File: src/rtl/cpu_pkg.sv
// Shared constants and state encoding for the instruction fetch block.
package cpu_pkg;

    localparam logic [31:0] NOP_WORD  = 32'h0000_0000;
    localparam logic [31:0] HALT_WORD = 32'hFFFF_FFFF;

    // Slot counter width; covers the full ISSUE_GAP range of 2..15.
    localparam int unsigned CNT_W = 4;

    typedef enum logic [2:0] {
        StIdle,
        StPrime,
        StRun,
        StDrain,
        StDone
    } fetch_state_e;

endpackage

File: src/rtl/issue_timer.sv
// Slot counter: counts 0..ISSUE_GAP-1 while enabled and flags the prefetch
// and slot-end cycles of each instruction slot.
module issue_timer
    import cpu_pkg::*;
#(
    parameter int unsigned ISSUE_GAP = 3
) (
    input  logic             clk_i,
    input  logic             rst_ni,
    input  logic             enable_i,
    input  logic             clear_i,
    output logic [CNT_W-1:0] cnt_o,
    output logic             prefetch_o,
    output logic             slot_end_o
);

    localparam logic [CNT_W-1:0] LastCnt = CNT_W'(ISSUE_GAP - 1);
    localparam logic [CNT_W-1:0] PrefCnt = CNT_W'(ISSUE_GAP - 2);

    logic [CNT_W-1:0] cnt_q, cnt_d;

    // Next count: clear wins, otherwise wrap at the last slot cycle.
    always_comb begin
        cnt_d = cnt_q;
        if (clear_i) begin
            cnt_d = '0;
        end else if (enable_i) begin
            cnt_d = (cnt_q == LastCnt) ? '0 : cnt_q + 1'b1;
        end
    end

    // Counter register.
    always_ff @(posedge clk_i or negedge rst_ni) begin
        if (!rst_ni) begin
            cnt_q <= '0;
        end else begin
            cnt_q <= cnt_d;
        end
    end

    assign cnt_o      = cnt_q;
    assign prefetch_o = enable_i && !clear_i && (cnt_q == PrefCnt);
    assign slot_end_o = enable_i && !clear_i && (cnt_q == LastCnt);

endmodule

File: src/rtl/instr_fetch.sv
// Instruction fetch sequencer: streams words from a synchronous-read
// instruction memory to the core, one word per ISSUE_GAP-cycle slot, then
// flushes the pipeline with NOP slots before reporting done.
module instr_fetch
    import cpu_pkg::*;
#(
    parameter int unsigned ADDR_W      = 8,
    parameter int unsigned ISSUE_GAP   = 3,
    parameter int unsigned DRAIN_SLOTS = 3
) (
    input  logic              clk,
    input  logic              rst,
    input  logic              start,
    input  logic              halt_req,
    output logic              imem_rd_en,
    output logic [ADDR_W-1:0] imem_addr,
    input  logic [31:0]       imem_rdata,
    output logic [31:0]       instruction,
    output logic              instr_valid,
    output logic [ADDR_W-1:0] pc,
    output logic              busy,
    output logic              done
);

    localparam int unsigned       DRAIN_W   = (DRAIN_SLOTS > 1) ? $clog2(DRAIN_SLOTS) : 1;
    localparam logic [DRAIN_W-1:0] DrainLast = DRAIN_W'(DRAIN_SLOTS - 1);
    localparam logic [ADDR_W-1:0]  PcMax     = '1;

    fetch_state_e        state_q, state_d;
    logic [31:0]         instr_q, instr_d;
    logic [ADDR_W-1:0]   pc_q, pc_d;
    logic                halt_pend_q, halt_pend_d;
    logic [DRAIN_W-1:0]  drain_q, drain_d;

    logic [CNT_W-1:0]    cnt;
    logic                timer_en;
    logic                prefetch;
    logic                slot_end;
    logic                accept;
    logic                last_pc;
    logic                fetch_next;

    assign timer_en   = (state_q == StRun) || (state_q == StDrain);
    assign last_pc    = (pc_q == PcMax);
    // Gated by rst so a start held during reset cannot leak a read request.
    assign accept     = rst && start && ((state_q == StIdle) || (state_q == StDone));
    // No prefetch past the top address: the program ends instead of wrapping.
    assign fetch_next = (state_q == StRun) && prefetch && !last_pc;

    issue_timer #(
        .ISSUE_GAP (ISSUE_GAP)
    ) u_timer (
        .clk_i      (clk),
        .rst_ni     (rst),
        .enable_i   (timer_en),
        .clear_i    (!timer_en),
        .cnt_o      (cnt),
        .prefetch_o (prefetch),
        .slot_end_o (slot_end)
    );

    // Next-state logic for the sequencer and its datapath registers.
    always_comb begin
        state_d     = state_q;
        instr_d     = instr_q;
        pc_d        = pc_q;
        halt_pend_d = halt_pend_q;
        drain_d     = drain_q;
        unique case (state_q)
            StIdle, StDone: begin
                if (accept) begin
                    state_d     = StPrime;
                    halt_pend_d = 1'b0;
                    drain_d     = '0;
                end
            end
            StPrime: begin
                pc_d = '0;
                if (imem_rdata == HALT_WORD) begin
                    instr_d = NOP_WORD;
                    state_d = StDrain;
                end else begin
                    instr_d = imem_rdata;
                    state_d = StRun;
                end
            end
            StRun: begin
                if (halt_req) begin
                    halt_pend_d = 1'b1;
                end
                if (slot_end) begin
                    if (halt_pend_q || halt_req || last_pc) begin
                        // Prefetched word (if any) is dropped; pc stays on the last issued slot.
                        instr_d     = NOP_WORD;
                        halt_pend_d = 1'b0;
                        state_d     = StDrain;
                    end else if (imem_rdata == HALT_WORD) begin
                        instr_d = NOP_WORD;
                        state_d = StDrain;
                    end else begin
                        instr_d = imem_rdata;
                        pc_d    = pc_q + 1'b1;
                    end
                end
            end
            StDrain: begin
                if (slot_end) begin
                    if (drain_q == DrainLast) begin
                        state_d = StDone;
                    end else begin
                        drain_d = drain_q + 1'b1;
                    end
                end
            end
            default: begin
                state_d = StIdle;
            end
        endcase
    end

    // State and datapath registers.
    always_ff @(posedge clk or negedge rst) begin
        if (!rst) begin
            state_q     <= StIdle;
            instr_q     <= NOP_WORD;
            pc_q        <= '0;
            halt_pend_q <= 1'b0;
            drain_q     <= '0;
        end else begin
            state_q     <= state_d;
            instr_q     <= instr_d;
            pc_q        <= pc_d;
            halt_pend_q <= halt_pend_d;
            drain_q     <= drain_d;
        end
    end

    // Outputs: all registered except the start-cycle handshake.
    always_comb begin
        imem_rd_en  = accept || fetch_next;
        imem_addr   = fetch_next ? pc_q + 1'b1 : '0;
        instr_valid = (state_q == StRun) && (cnt == '0);
        busy        = accept || (state_q == StPrime) || (state_q == StRun) ||
                      (state_q == StDrain);
        done        = (state_q == StDone) && !accept;
        instruction = instr_q;
        pc          = pc_q;
    end

endmodule
File: config.mk
export PLATFORM = ihp-sg13g2
export DESIGN_NAME = instr_fetch
export DESIGN_NICKNAME = d
export VERILOG_FILES = /design/src/rtl/cpu_pkg.sv /design/src/rtl/issue_timer.sv /design/src/rtl/instr_fetch.sv
export SDC_FILE = /design/constraint.sdc
export NUM_CORES = 1
export LEC_CHECK = 0
export ABC_CLOCK_PERIOD_IN_PS = 2350
export BUFFER_PORTS_ARGS = -buffer_cell sg13g2_buf_2
export CAP_MARGIN = 40
export CORE_ASPECT_RATIO = 1.2
export CORE_UTILIZATION = 40
export DETAILED_ROUTE_END_ITERATION = 6
export HOLD_SLACK_MARGIN = 0.06
export PLACE_DENSITY = 0.65
export SYNTH_ARGS = -nofsm -noshare
export SYNTH_HDL_FRONTEND = slang
export SYNTH_HIERARCHICAL = 1
export SYNTH_SLANG_ARGS = --single-unit
File: constraint.sdc
create_clock -name clk -period 2.35 [get_ports clk]
set_input_delay 0.1175 -clock clk [delete_from_list [all_inputs] [get_ports clk]]
set_output_delay 0.1175 -clock clk [all_outputs]
set_load 0.05 [all_outputs]
Word level (Yosys, flattened, before mapping)
Cells that the tools add are included.
{ "totals": {"regBits": 50, "out_inout_bits": 52, "elab_cells": 83} }
{ "classes": {"addsub": 3, "n_eq_ne": 17, "mux": 28, "reduce_logical": 29} }
{ "ops": {"columns": ["operator", "n"], "rows": [
  ["$mux W32", 3],
  ["$pmux W32 S2", 1],
  ["$eq A32 B32 Y1 const B", 1],
  ["$mux W8", 4],
  ["$mux W3", 6],
  ["$pmux W8 S2", 1],
  ["$ne A2 B2 Y1 const B", 6],
  ["$pmux W3 S4", 1],
  ["$add A8 B1 Y8 const B", 1],
  ["$eq A8 B8 Y1 const B", 1],
  ["$logic_and A1 B1 Y1", 8],
  ["$logic_or A1 B1 Y1", 8],
  ["$mux W4", 2],
  ["$reduce_and A4 Y1", 2],
  ["$eq A3 B2 Y1 const B", 2],
  ["$mux W2", 3],
  ["$reduce_bool A2 Y1", 3],
  ["$mux W1", 5],
  ["$reduce_and A5 Y1", 1],
  ["$add A4 B1 Y4 const B", 1],
  ["$eq A4 B1 Y1 const B", 1],
  ["$eq A4 B2 Y1 const B", 1],
  ["$logic_not A4 Y1", 1],
  ["$pmux W2 S2", 1],
  ["11 further kinds", 13]
]} }

Depth between registers and ports, before layout
Gate-level depths: netlist (run 1).
{ "logic_depth": {"word_depth": 6, "depth_mapped": 12} }

By module
The synthesis (run 1) kept the hierarchy.
{ "modules_own_cells": {"columns": ["module", "n_inst", "cells_per_inst", "area_each_um2"], "rows": [
  ["instr_fetch", 1, 242, 4135.5],
  ["issue_timer", 1, 24, 390.1]
]} }

Worst setup path after synthesis (run 1)
Ideal clock, no wire load.
{ "synth_timing": {"path_kind": "reg-to-reg", "start": "register state_q[1]", "end": "register pc_q[5] (netlist: pc[5])", "t_arrival_ps": 1595, "required_time_ps": 2232, "slack_ps": 638, "path_stages_with_launch": 11, "n_path_buf": 1, "period_less_slack_ps": 1712, "cell_sequence": "dfrbpq_1 -> nor2b_2 -> inv_2 -> nor2b_1 -> nand2b_1 -> nor2_1 -> nand3b_1 -> a21o_2 -> buf_1 -> nor3_1 -> a21o_1"} }
{ "synth_via": {"elab_chain_len": 5} }
{ "synth_rtl": {"columns": ["element", "line_no", "text"], "rows": [
  ["start, declared", "instr_fetch.sv:29", "fetch_state_e state_q, state_d;"],
  ["start signal, assigned", "instr_fetch.sv:124", "state_q <= StIdle;"],
  ["start signal, assigned", "instr_fetch.sv:130", "state_q <= state_d;"],
  ["$eq A3 B2 Y1", "instr_fetch.sv:43", "assign timer_en = (state_q == StRun) || (state_q == StDrain);"],
  ["$logic_or A1 B1 Y1 (*)", "instr_fetch.sv:43", null],
  ["via timer_en", "instr_fetch.sv:36", "logic timer_en;"],
  ["$logic_and A1 B1 Y1 (*)", "issue_timer.sv:43", "assign slot_end_o = enable_i && !clear_i && (cnt_q == LastCnt);"],
  ["via slot_end", "instr_fetch.sv:38", "logic slot_end;"],
  ["$ne A2 B2 Y1 (no line) (*)", null, null],
  ["$reduce_and A4 Y1 (no line) (*)", null, null],
  ["end signal, assigned", "instr_fetch.sv:132", "pc_q <= pc_d;"],
  ["end, declared", "instr_fetch.sv:31", "logic [ADDR_W-1:0] pc_q, pc_d;"]
]} }
Mark *: on every way through the listed nets, which the timed path passes. The rest lies on a longest branch.
A chain may end at the register's enable or synchronous reset.

Worst setup path in the final report (run 1)
{ "layout_timing": {"start": "register state_q[1]", "end": "register instr_q[9] (netlist: instruction[9])"} }
{ "layout_via": {"elab_chain_len": 5} }
{ "layout_rtl": {"columns": ["element", "line_no", "text"], "rows": [
  ["$eq A3 B2 Y1", "instr_fetch.sv:43", null],
  ["$logic_or A1 B1 Y1 (*)", "instr_fetch.sv:43", null],
  ["via timer_en", "instr_fetch.sv:36", null],
  ["$logic_and A1 B1 Y1 (*)", "issue_timer.sv:43", null],
  ["via slot_end", "instr_fetch.sv:38", null],
  ["$ne A2 B2 Y1 (no line) (*)", null, null],
  ["$reduce_and A2 Y1 (no line) (*)", null, null],
  ["end signal, assigned", "instr_fetch.sv:131", "instr_q <= instr_d;"],
  ["end, declared", "instr_fetch.sv:30", "logic [31:0] instr_q, instr_d;"]
]} }
Marks and branches as above.

==> results of run 1 <==
flip-flops by register name, indices dropped and copies added (netlist names):
| name | flops |
|---|---|
| drain_q | 2 |
| halt_pend_q | 1 |
| instruction | 32 |
| pc | 8 |
| state_q | 3 |
| u_timer/cnt_o | 4 |
cell usage in the layout (no fill, tap or decap), types with 4 or more instances in the layout:
cell / synthesis / final
a21oi_1: 6 / 6
a22oi_1: 35 / 35
and2_1: 7 / 7
buf_1: 5 / 21
buf_2: 0 / 87
buf_4: 1 / 10
dfrbpq_1: 50 / 50
dlygate4sd3_1: 0 / 27
inv_1: 36 / 42
nand2_1: 15 / 15
nand2b_1: 5 / 5
nand3_1: 4 / 4
nand4_1: 16 / 16
nor2_1: 24 / 23
nor3_1: 8 / 8
o21ai_1: 12 / 12
xnor2_1: 5 / 5
xor2_1: 5 / 5
worst reg2reg max path: cells and delay by family (launching register included):
family	cells	stage delay, ns
flops	1	0.26
compound gates	3	0.49
buf+inv	4	0.52
simple gates	5	0.68
worst paths after layout:
path | end | depth (start not counted)
hold / removal | instruction[28] | 3
max in group asynchronous | u_timer/cnt_o[2] | 4
setup / recovery | instruction[9] | 12
setup reg to reg | instruction[9] | 12
hold reg to reg | halt_pend_q | 2
min in group asynchronous | instruction[7] | 1
layout make-up:
cell class | instances | area (um2)
Clock buffer | 9 | 131
Clock inverter | 6 | 32.7
Fill cell | 622 | 5020
Inverter | 37 | 203
Multi-Input combinational cell | 168 | 1710
Sequential cell | 50 | 2450
Timing Repair Buffer | 136 | 1400
where the power goes:
part	total (uW)	internal (uW)	switching [uW]
clock network	343	149	193
registers	1810	1660	156
logic	1380	449	934
total	3540	2250	1280
stage by stage:
step | instances | worst slack, ns | hold WS (ns) | power, uW
final | 406 | 0.283 | 0.0752 | 3540
after global routing | 406 | 0.0730 | 0.0670 | 3730
after CTS | 402 | 0.227 | 0.0607 | 3550
after detailed placement | 364 | 0.279 | 0.295 | 3190
after global placement | 364 | 0.388 | 0.289 | 3170
after floorplan | 266 | 0.638 | 0.215 | 2780
logic make-up (layout without fill, tap and decap cells):
family | Yosys count | after routing | share of synthesized area (%)
AND/OR/NAND/NOR | 96 | 96 | 19.5
AO/OA/AOI/OAI | 60 | 60 | 14.1
XOR/XNOR | 10 | 10 | 3.21
multiplexers | 2 | 2 | 0.802
buffers and inverters | 48 | 188 | 8.22
flip-flops | 50 | 50 | 54.1
per-layer routing:
metal   track usage (%)  up-vias  share of wire (%)
Metal4           0.0921        0                3.9
Metal1                -     1246                  -
Metal2             20.6     1119                 56
Metal5                0        -                  0
Metal3             10.2       76                 40
what timing repair did:
action,CTS,global route
endpoints found under the hold margin,23,4
endpoints found under the setup margin,0,6
setup buffers,0,0
hold buffers,23,4
gates resized for setup,0,1
==> results.yml, run 1 <==
run_status:
  status: "finished clean"
timing:
  drv_fanout: 0
  finalSetupTns_ns: 0
  final_max_slew_viol_count: 0
  clock_skew_ns: 0.00676
  rsz0062_at_grt: "false"
  post-route-period-util_pct: 88.0
  max_freq_mhz: 484
  fin_crit_ns: 2.07
  slew_headroom_pct: 86.5
  finalSetupViolCount: 0
  worst_pin_slew_ns: 0.338
  hold_viol: 0
worst_setup_path:
  r2r_start: "state_q[1]"
  required_ns: 2.47
  crit_path_max_fanout: 8
  cp_num_buf_inv: 4
  path_cells: "nor2b_2, inv_2, nor2b_1, nand2b_1, nor2_2, nand3b_1, a21o_2, a221oi_1, buf_4, buf_1, a22oi_1, inv_1"
  critPathMaxStageDelay_ns: 0.26
  r2r_setup_slack_ns: 0.28
  crit_path_start_kind: "register"
  slowest_stage: "dfrbpq_1"
  critPathKind: "register to register"
  cp_top_family: "simple AND/OR/NAND/NOR gates"
  cp-end-kind: "register"
  worstPathArrival_ns: 2.18
  crit_path_start: "state_q[1]"
yosys:
  synth_area_mm2: 0.00453
  avgSynthCellArea_um2: 17.0
  synth_common_cells: "dfrbpq_1 (50), inv_1 (36), a22oi_1 (35)"
  synth_cell_types: 32
  syn_inst: 266
  synth_ff_type: "dfrbpq_1"
  yosys.area.top_type: "dfrbpq_1"
  yosys_warnings: 4
  ys_top_cells_by_area: "dfrbpq_1 (54%), a22oi_1 (8.4%), inv_1 (4.3%)"
  yosysSeqAreaShare_pct: 54.1
  synth_top_cell_area_share_pct: 54.1
  synth_nets: 302
  ys_ff_latch: 50
  yosysMostFrequentCell: "dfrbpq_1"
power:
  leakagePower_uw: 0.348
  vdd_drop_max_mv: 5.69
  p_per_area_mw_per_mm2: 597
global_route:
  antenna_found_initial: 0
  grt-ovfl-total: 0
  grt_use_total_pct: 7.39
  grt_pass1_wl_um: 16500
  grt_start_max_net_pins: 9
  grt_pass1_vias: 2466
floorplan:
  fp.coreArea_mm2: 0.0109
  io-pin-count: 88
  die_w_um: 132
  dieArea_mm2: 0.0200
  num_rows: 30
  die_y_um: 152
  tapCellCount: 0
  initial_utilization_pct: 41.4
clock_network:
  cts_buffer_depth: 2
  clk_pin_slew_ns: 0.05
  clock_sinks: 50
  cts_tree: "done"
  htreeDepth: 3
  cts-root-buf: "buf_4"
  cts_made_buffers: 9
  clkLatencyLatePin_ns: 0.24
place:
  placed_cell_area_mm2: 0.00531
  dpl.hpwl_um: 7980
  gp_congestion: 0.554
  portBuffers: 87
routing:
  wl_um: 10600
  wl_per_cell_um: 26.2
  via_count: 2441
  metal2Wirelength_um: 5990
  vias_per_cell: 6.01
  drt-initial-drc-count: 229
  route.detailed.drc: 0
  drt_pre_antenna_iters: 4
  metal4WireLength_um: 413
  postRouteAntennaNets: 0
  wl_metal3_um: 4230
final_layout:
  drive_gt1_share_pct: 25.6
  fin_area_mm2: 0.00592
  utilization_pct: 54.1
  area_growth_pct: 30.8
  fin_nets: 438
  diodes: 0
min_path:
  worstHoldPathType: "input pin to register"
  worstHoldStart: "imem_rdata[28]"
job:
  maxCapViolCount: 0
Note: power is estimated with default switching activity, not from simulation.
==> run 2: changes to the inputs <==
--- a/config.mk
+++ b/config.mk
@@ -13,6 +13,7 @@
 export DETAILED_ROUTE_END_ITERATION = 6
 export HOLD_SLACK_MARGIN = 0.06
 export PLACE_DENSITY = 0.65
+export RECOVER_POWER = 50
 export SYNTH_ARGS = -nofsm -noshare
 export SYNTH_HDL_FRONTEND = slang
 export SYNTH_HIERARCHICAL = 1
==> run 2 against run 1 <==
  * Worst hold slack worse by 0.0034 ns
  * Cell count stayed put
  * Flip-flop and latch count unchanged
  * Global-route usage unchanged
  * Register-to-register slack got worse by 0.02 ns
==> results.yml, run 2 (synthesis gave the netlist of run 1 again) <==
global_route:
  grt_pass1_wl_um: 16500
  antenna_found_initial: 0
  grt_start_max_net_pins: 9
  grt_pass1_vias: 2466
  grt_use_total_pct: 7.39
  grt-ovfl-total: 0
routing:
  wl_metal3_um: 4210
  metal2Wirelength_um: 5970
  drt-initial-drc-count: 215
  route.detailed.drc: 0
  drt_pre_antenna_iters: 4
  vias_per_cell: 6.00
  metal4WireLength_um: 392
  via_count: 2437
  wl_um: 10600
  postRouteAntennaNets: 0
  wl_per_cell_um: 26.1
worst_setup_path:
  required_ns: 2.47
  critPathMaxStageDelay_ns: 0.26
  path_cells: "nor2b_2, inv_2, nor2b_1, nand2b_1, nor2_2, nand3b_1, a21o_2, a221oi_1, buf_4, buf_1, a22oi_1, inv_1"
  crit_path_max_fanout: 8
  critPathKind: "register to register"
  worstPathArrival_ns: 2.20
  crit_path_start_kind: "register"
  slowest_stage: "dfrbpq_1"
  cp-end-kind: "register"
timing:
  drv_fanout: 0
  hold_viol: 0
  rsz0062_at_grt: "false"
  post-route-period-util_pct: 88.6
  clock_skew_ns: 0.00658
  worst_pin_slew_ns: 0.347
  finalSetupTns_ns: 0
  slew_headroom_pct: 86.2
  finalSetupViolCount: 0
  max_freq_mhz: 480
  final_max_slew_viol_count: 0
  fin_crit_ns: 2.08
clock_network:
  clk_pin_slew_ns: 0.05
  cts_tree: "done"
  cts_made_buffers: 9
  htreeDepth: 3
  cts-root-buf: "buf_4"
  cts_buffer_depth: 2
  clkLatencyLatePin_ns: 0.24
  clock_sinks: 50
final_layout:
  final_common_cell: "buf_1"
  area_growth_pct: 29.2
  fin_area_mm2: 0.00585
  fin_nets: 438
  largest_register_ffs: 32
  diodes: 0
  utilization_pct: 53.5
  drive_gt1_share_pct: 15.8
  final_cell_mix: "buf_1 (61), dfrbpq_1 (50), buf_2 (47)"
run_status:
  status: "finished clean"
place:
  placed_cell_area_mm2: 0.00531
  gp_congestion: 0.554
  dpl.hpwl_um: 7980
  portBuffers: 87
power:
  p_per_area_mw_per_mm2: 594
  leakagePower_uw: 0.348
  vdd_drop_max_mv: 5.82
  power_uw: 3470
floorplan:
  dieArea_mm2: 0.0200
  die_w_um: 132
  fp.coreArea_mm2: 0.0109
  initial_utilization_pct: 41.4
  die_y_um: 152
  num_rows: 30
  tapCellCount: 0
  io-pin-count: 88
job:
  maxCapViolCount: 0
min_path:
  worstHoldPathType: "input pin to register"
## run 2: path summary, 6_finish.rpt
path                       cells past startpoint  slack [ns]          endpoint      startpoint
min                                            3        0.07   instruction[28]  imem_rdata[28]
min in group asynchronous                      1        0.20    instruction[7]             rst
min reg2reg                                    2        0.31       halt_pend_q     halt_pend_q
max                                           12        0.27    instruction[9]      state_q[1]
max in group asynchronous                      4        1.35  u_timer/cnt_o[2]             rst
max reg2reg                                   12        0.27    instruction[9]      state_q[1]
## run 2: final cells by class
| cell class | instances | area (um2) |
|---|---|---|
| fill | 641 | 5090 |
| sequential | 50 | 2450 |
| multi-input combinational | 168 | 1710 |
| timing repair buffer | 136 | 1320 |
| inverter | 37 | 203 |
| clock buffer | 9 | 131 |
| clock inverter | 6 | 32.7 |
## run 2: critical path, delay by kind of cell (launching register included)
family	cells	cell delay, ns
compound gates	3	0.50
flops	1	0.26
simple gates	5	0.68
buf+inv	4	0.51
## run 2: routing by layer
layer | up-vias | track usage [%] | part of all wire (%)
Metal4 | 3 | 0.0921 | 3.7
Metal3 | 63 | 10.2 | 40
Metal1 | 1244 | - | -
Metal2 | 1127 | 20.6 | 56
Metal5 | - | 0 | 0.22
## run 2: stage by stage
step,cells,setup WS [ns],hold WS [ns]
2_1_floorplan,266,0.638,0.215
3_3_place_gp,364,0.388,0.289
3_5_place_dp,364,0.279,0.295
4_1_cts,402,0.227,0.0607
5_1_grt,406,0.0730,0.0670
6_report,406,0.268,0.0719
## run 2: what timing repair did
action / in CTS / in global routing
setup endpoints to repair: 0 / 6
hold buffers: 23 / 4
setup buffers: 0 / 0
resized for setup: 0 / 1
hold endpoints to repair: 23 / 4
## run 2: where the power goes
group	internal [uW]	total, uW	switching, uW
combinational	388	1320	935
clock	149	344	195
sequential	1660	1810	152
==> run 3: changes to the inputs <==
--- a/config.mk
+++ b/config.mk
@@ -9,6 +9,7 @@
 export BUFFER_PORTS_ARGS = -buffer_cell sg13g2_buf_2
 export CAP_MARGIN = 40
 export CORE_ASPECT_RATIO = 1.2
+export CORE_MARGIN = 20
 export CORE_UTILIZATION = 40
 export DETAILED_ROUTE_END_ITERATION = 6
 export HOLD_SLACK_MARGIN = 0.06
==> run 3 against run 2 <==
  * Non-clock buffer count shrank 6
  * Sequential share of layout area up 0.67 points
  * Sequential power barely moved
  * Via count fell by 3.5%
  * Flip-flop and latch count is the same
  * First-iteration DRC count decreased by 39%
  * Setup slack worse by 0.016 ns
  * Clock power fell by 2%
  * Critical path type unchanged
  * Critical endpoint is now instruction[30]
==> results.yml, run 3 (synthesis gave the netlist of run 1 again) <==
routing:
  via_count: 2351
  wl_per_cell_um: 26.3
  wl_um: 10500
  vias_per_cell: 5.88
  route.detailed.drc: 0
  drt_pre_antenna_iters: 4
  postRouteAntennaNets: 0
  drt-initial-drc-count: 131
final_layout:
  utilization_pct: 52.6
  fill_cells: 648
  instances_no_fill: 400
  final_common_cell: "buf_1"
  fin_nets: 432
  area_growth_pct: 27.2
  diodes: 0
  fin_area_mm2: 0.00576
  drive_gt1_share_pct: 17.0
  final_cell_mix: "buf_1 (57), buf_2 (52), dfrbpq_1 (50)"
  largest_register_ffs: 32
power:
  vdd_drop_max_mv: 10.7
  p_per_area_mw_per_mm2: 601
  leakagePower_uw: 0.350
global_route:
  grt_pass1_wl_um: 16100
  grt_use_total_pct: 6.73
  grt-ovfl-total: 0
  grt_start_max_net_pins: 9
  grt_pass1_vias: 2348
  antenna_found_initial: 0
place:
  gp_congestion: 0.569
  dp_cells: 365
  placed_cell_area_mm2: 0.00533
  portBuffers: 87
  dpl.hpwl_um: 8310
clock_network:
  clkLatencyLatePin_ns: 0.24
  htreeDepth: 3
  clk_pin_slew_ns: 0.05
  clock_sinks: 50
  cts-root-buf: "buf_4"
  cts_tree: "done"
  cts_buffer_depth: 2
  cts_made_buffers: 9
  post-cts-setup-buffers: 0
worst_setup_path:
  slowest_stage: "dfrbpq_1"
  crit_path_max_fanout: 8
  required_ns: 2.48
  cp_top_family: "simple AND/OR/NAND/NOR gates"
  crit_path_start: "state_q[1]"
  worstPathArrival_ns: 2.22
  critPathMaxStageDelay_ns: 0.25
  cp-end-kind: "register"
  cp_num_buf_inv: 4
  path_cells: "nor2b_2, inv_2, nor2b_1, nand2b_1, nor2_1, nand3b_1, a21o_2, a221oi_1, buf_8, buf_1, a22oi_1, inv_1"
  critPathKind: "register to register"
  r2r_start: "state_q[1]"
  crit_path_start_kind: "register"
timing:
  slew_headroom_pct: 86.8
  post-route-period-util_pct: 89.3
  final_max_slew_viol_count: 0
  hold_viol: 0
  rsz0062_at_grt: "false"
  drv_fanout: 0
  hold_slack_ns: 0.0677
  max_freq_mhz: 477
  clock_skew_ns: 0.00615
  finalSetupViolCount: 0
  worst_pin_slew_ns: 0.331
  fin_crit_ns: 2.10
  finalSetupTns_ns: 0
min_path:
  worstHoldStart: "halt_req"
  worstHoldPathType: "input pin to register"
floorplan:
  dieArea_mm2: 0.0215
  fp.coreArea_mm2: 0.0109
  io-pin-count: 88
  num_rows: 30
  die_y_um: 157
  tapCellCount: 0
  initial_utilization_pct: 41.4
  die_w_um: 137
run_status:
  status: "finished clean"
job:
  maxCapViolCount: 0
## run 3: per-layer routing
metal	GRT usage, %	wire length, um	up-vias
Metal3	9.61	4420	38
Metal4	0	168	0
Metal5	0	0	-
Metal1	-	-	1232
Metal2	18.7	5920	1081
## run 3: path summary, 6_finish.rpt
kind | endpoint | slack [ns] | cells after the start
max | instruction[30] | 0.25 | 12
min in group asynchronous | instruction[17] | 0.20 | 1
min reg2reg | halt_pend_q | 0.31 | 2
min | halt_pend_q | 0.07 | 3
max reg2reg | instruction[30] | 0.25 | 12
max in group asynchronous | u_timer/cnt_o[1] | 1.52 | 4
## run 3: worst min-delay path, delay by kind of cell
kind	cells	cell delay, ns
AOI/OAI and AO/OA	1	0.07
buffers and inverters	2	0.09
## run 3: where the power goes
part | total [uW] | switching, uW | internal [uW]
Sequential | 1810 | 158 | 1660
Clock | 337 | 188 | 149
Combinational | 1310 | 923 | 386
## run 3: per-stage QoR
step / setup WS (ns) / total power (uW)
finish: 0.252 / 3460
global route: 0.0731 / 3640
CTS: 0.256 / 3540
detailed placement: 0.283 / 3200
global placement: 0.387 / 3170
floorplan: 0.638 / 2780
## run 3: repair_timing
item / 4_1_cts / 5_1_grt
setup endpoints to repair: 0 / 0
endpoints found under the hold margin: 15 / 5
hold buffers: 15 / 5
resized for setup: 0 / 0
## run 3: cell type report
cell class              count  area [um2]  area share [%]
clock buffers               9         131            2.27
flip-flops and latches     50        2450            42.5
inverters                  37         203            3.53
repair buffers            130        1240            21.5
multi-input cells         168        1710            29.6
clock inverters             6        32.7           0.567
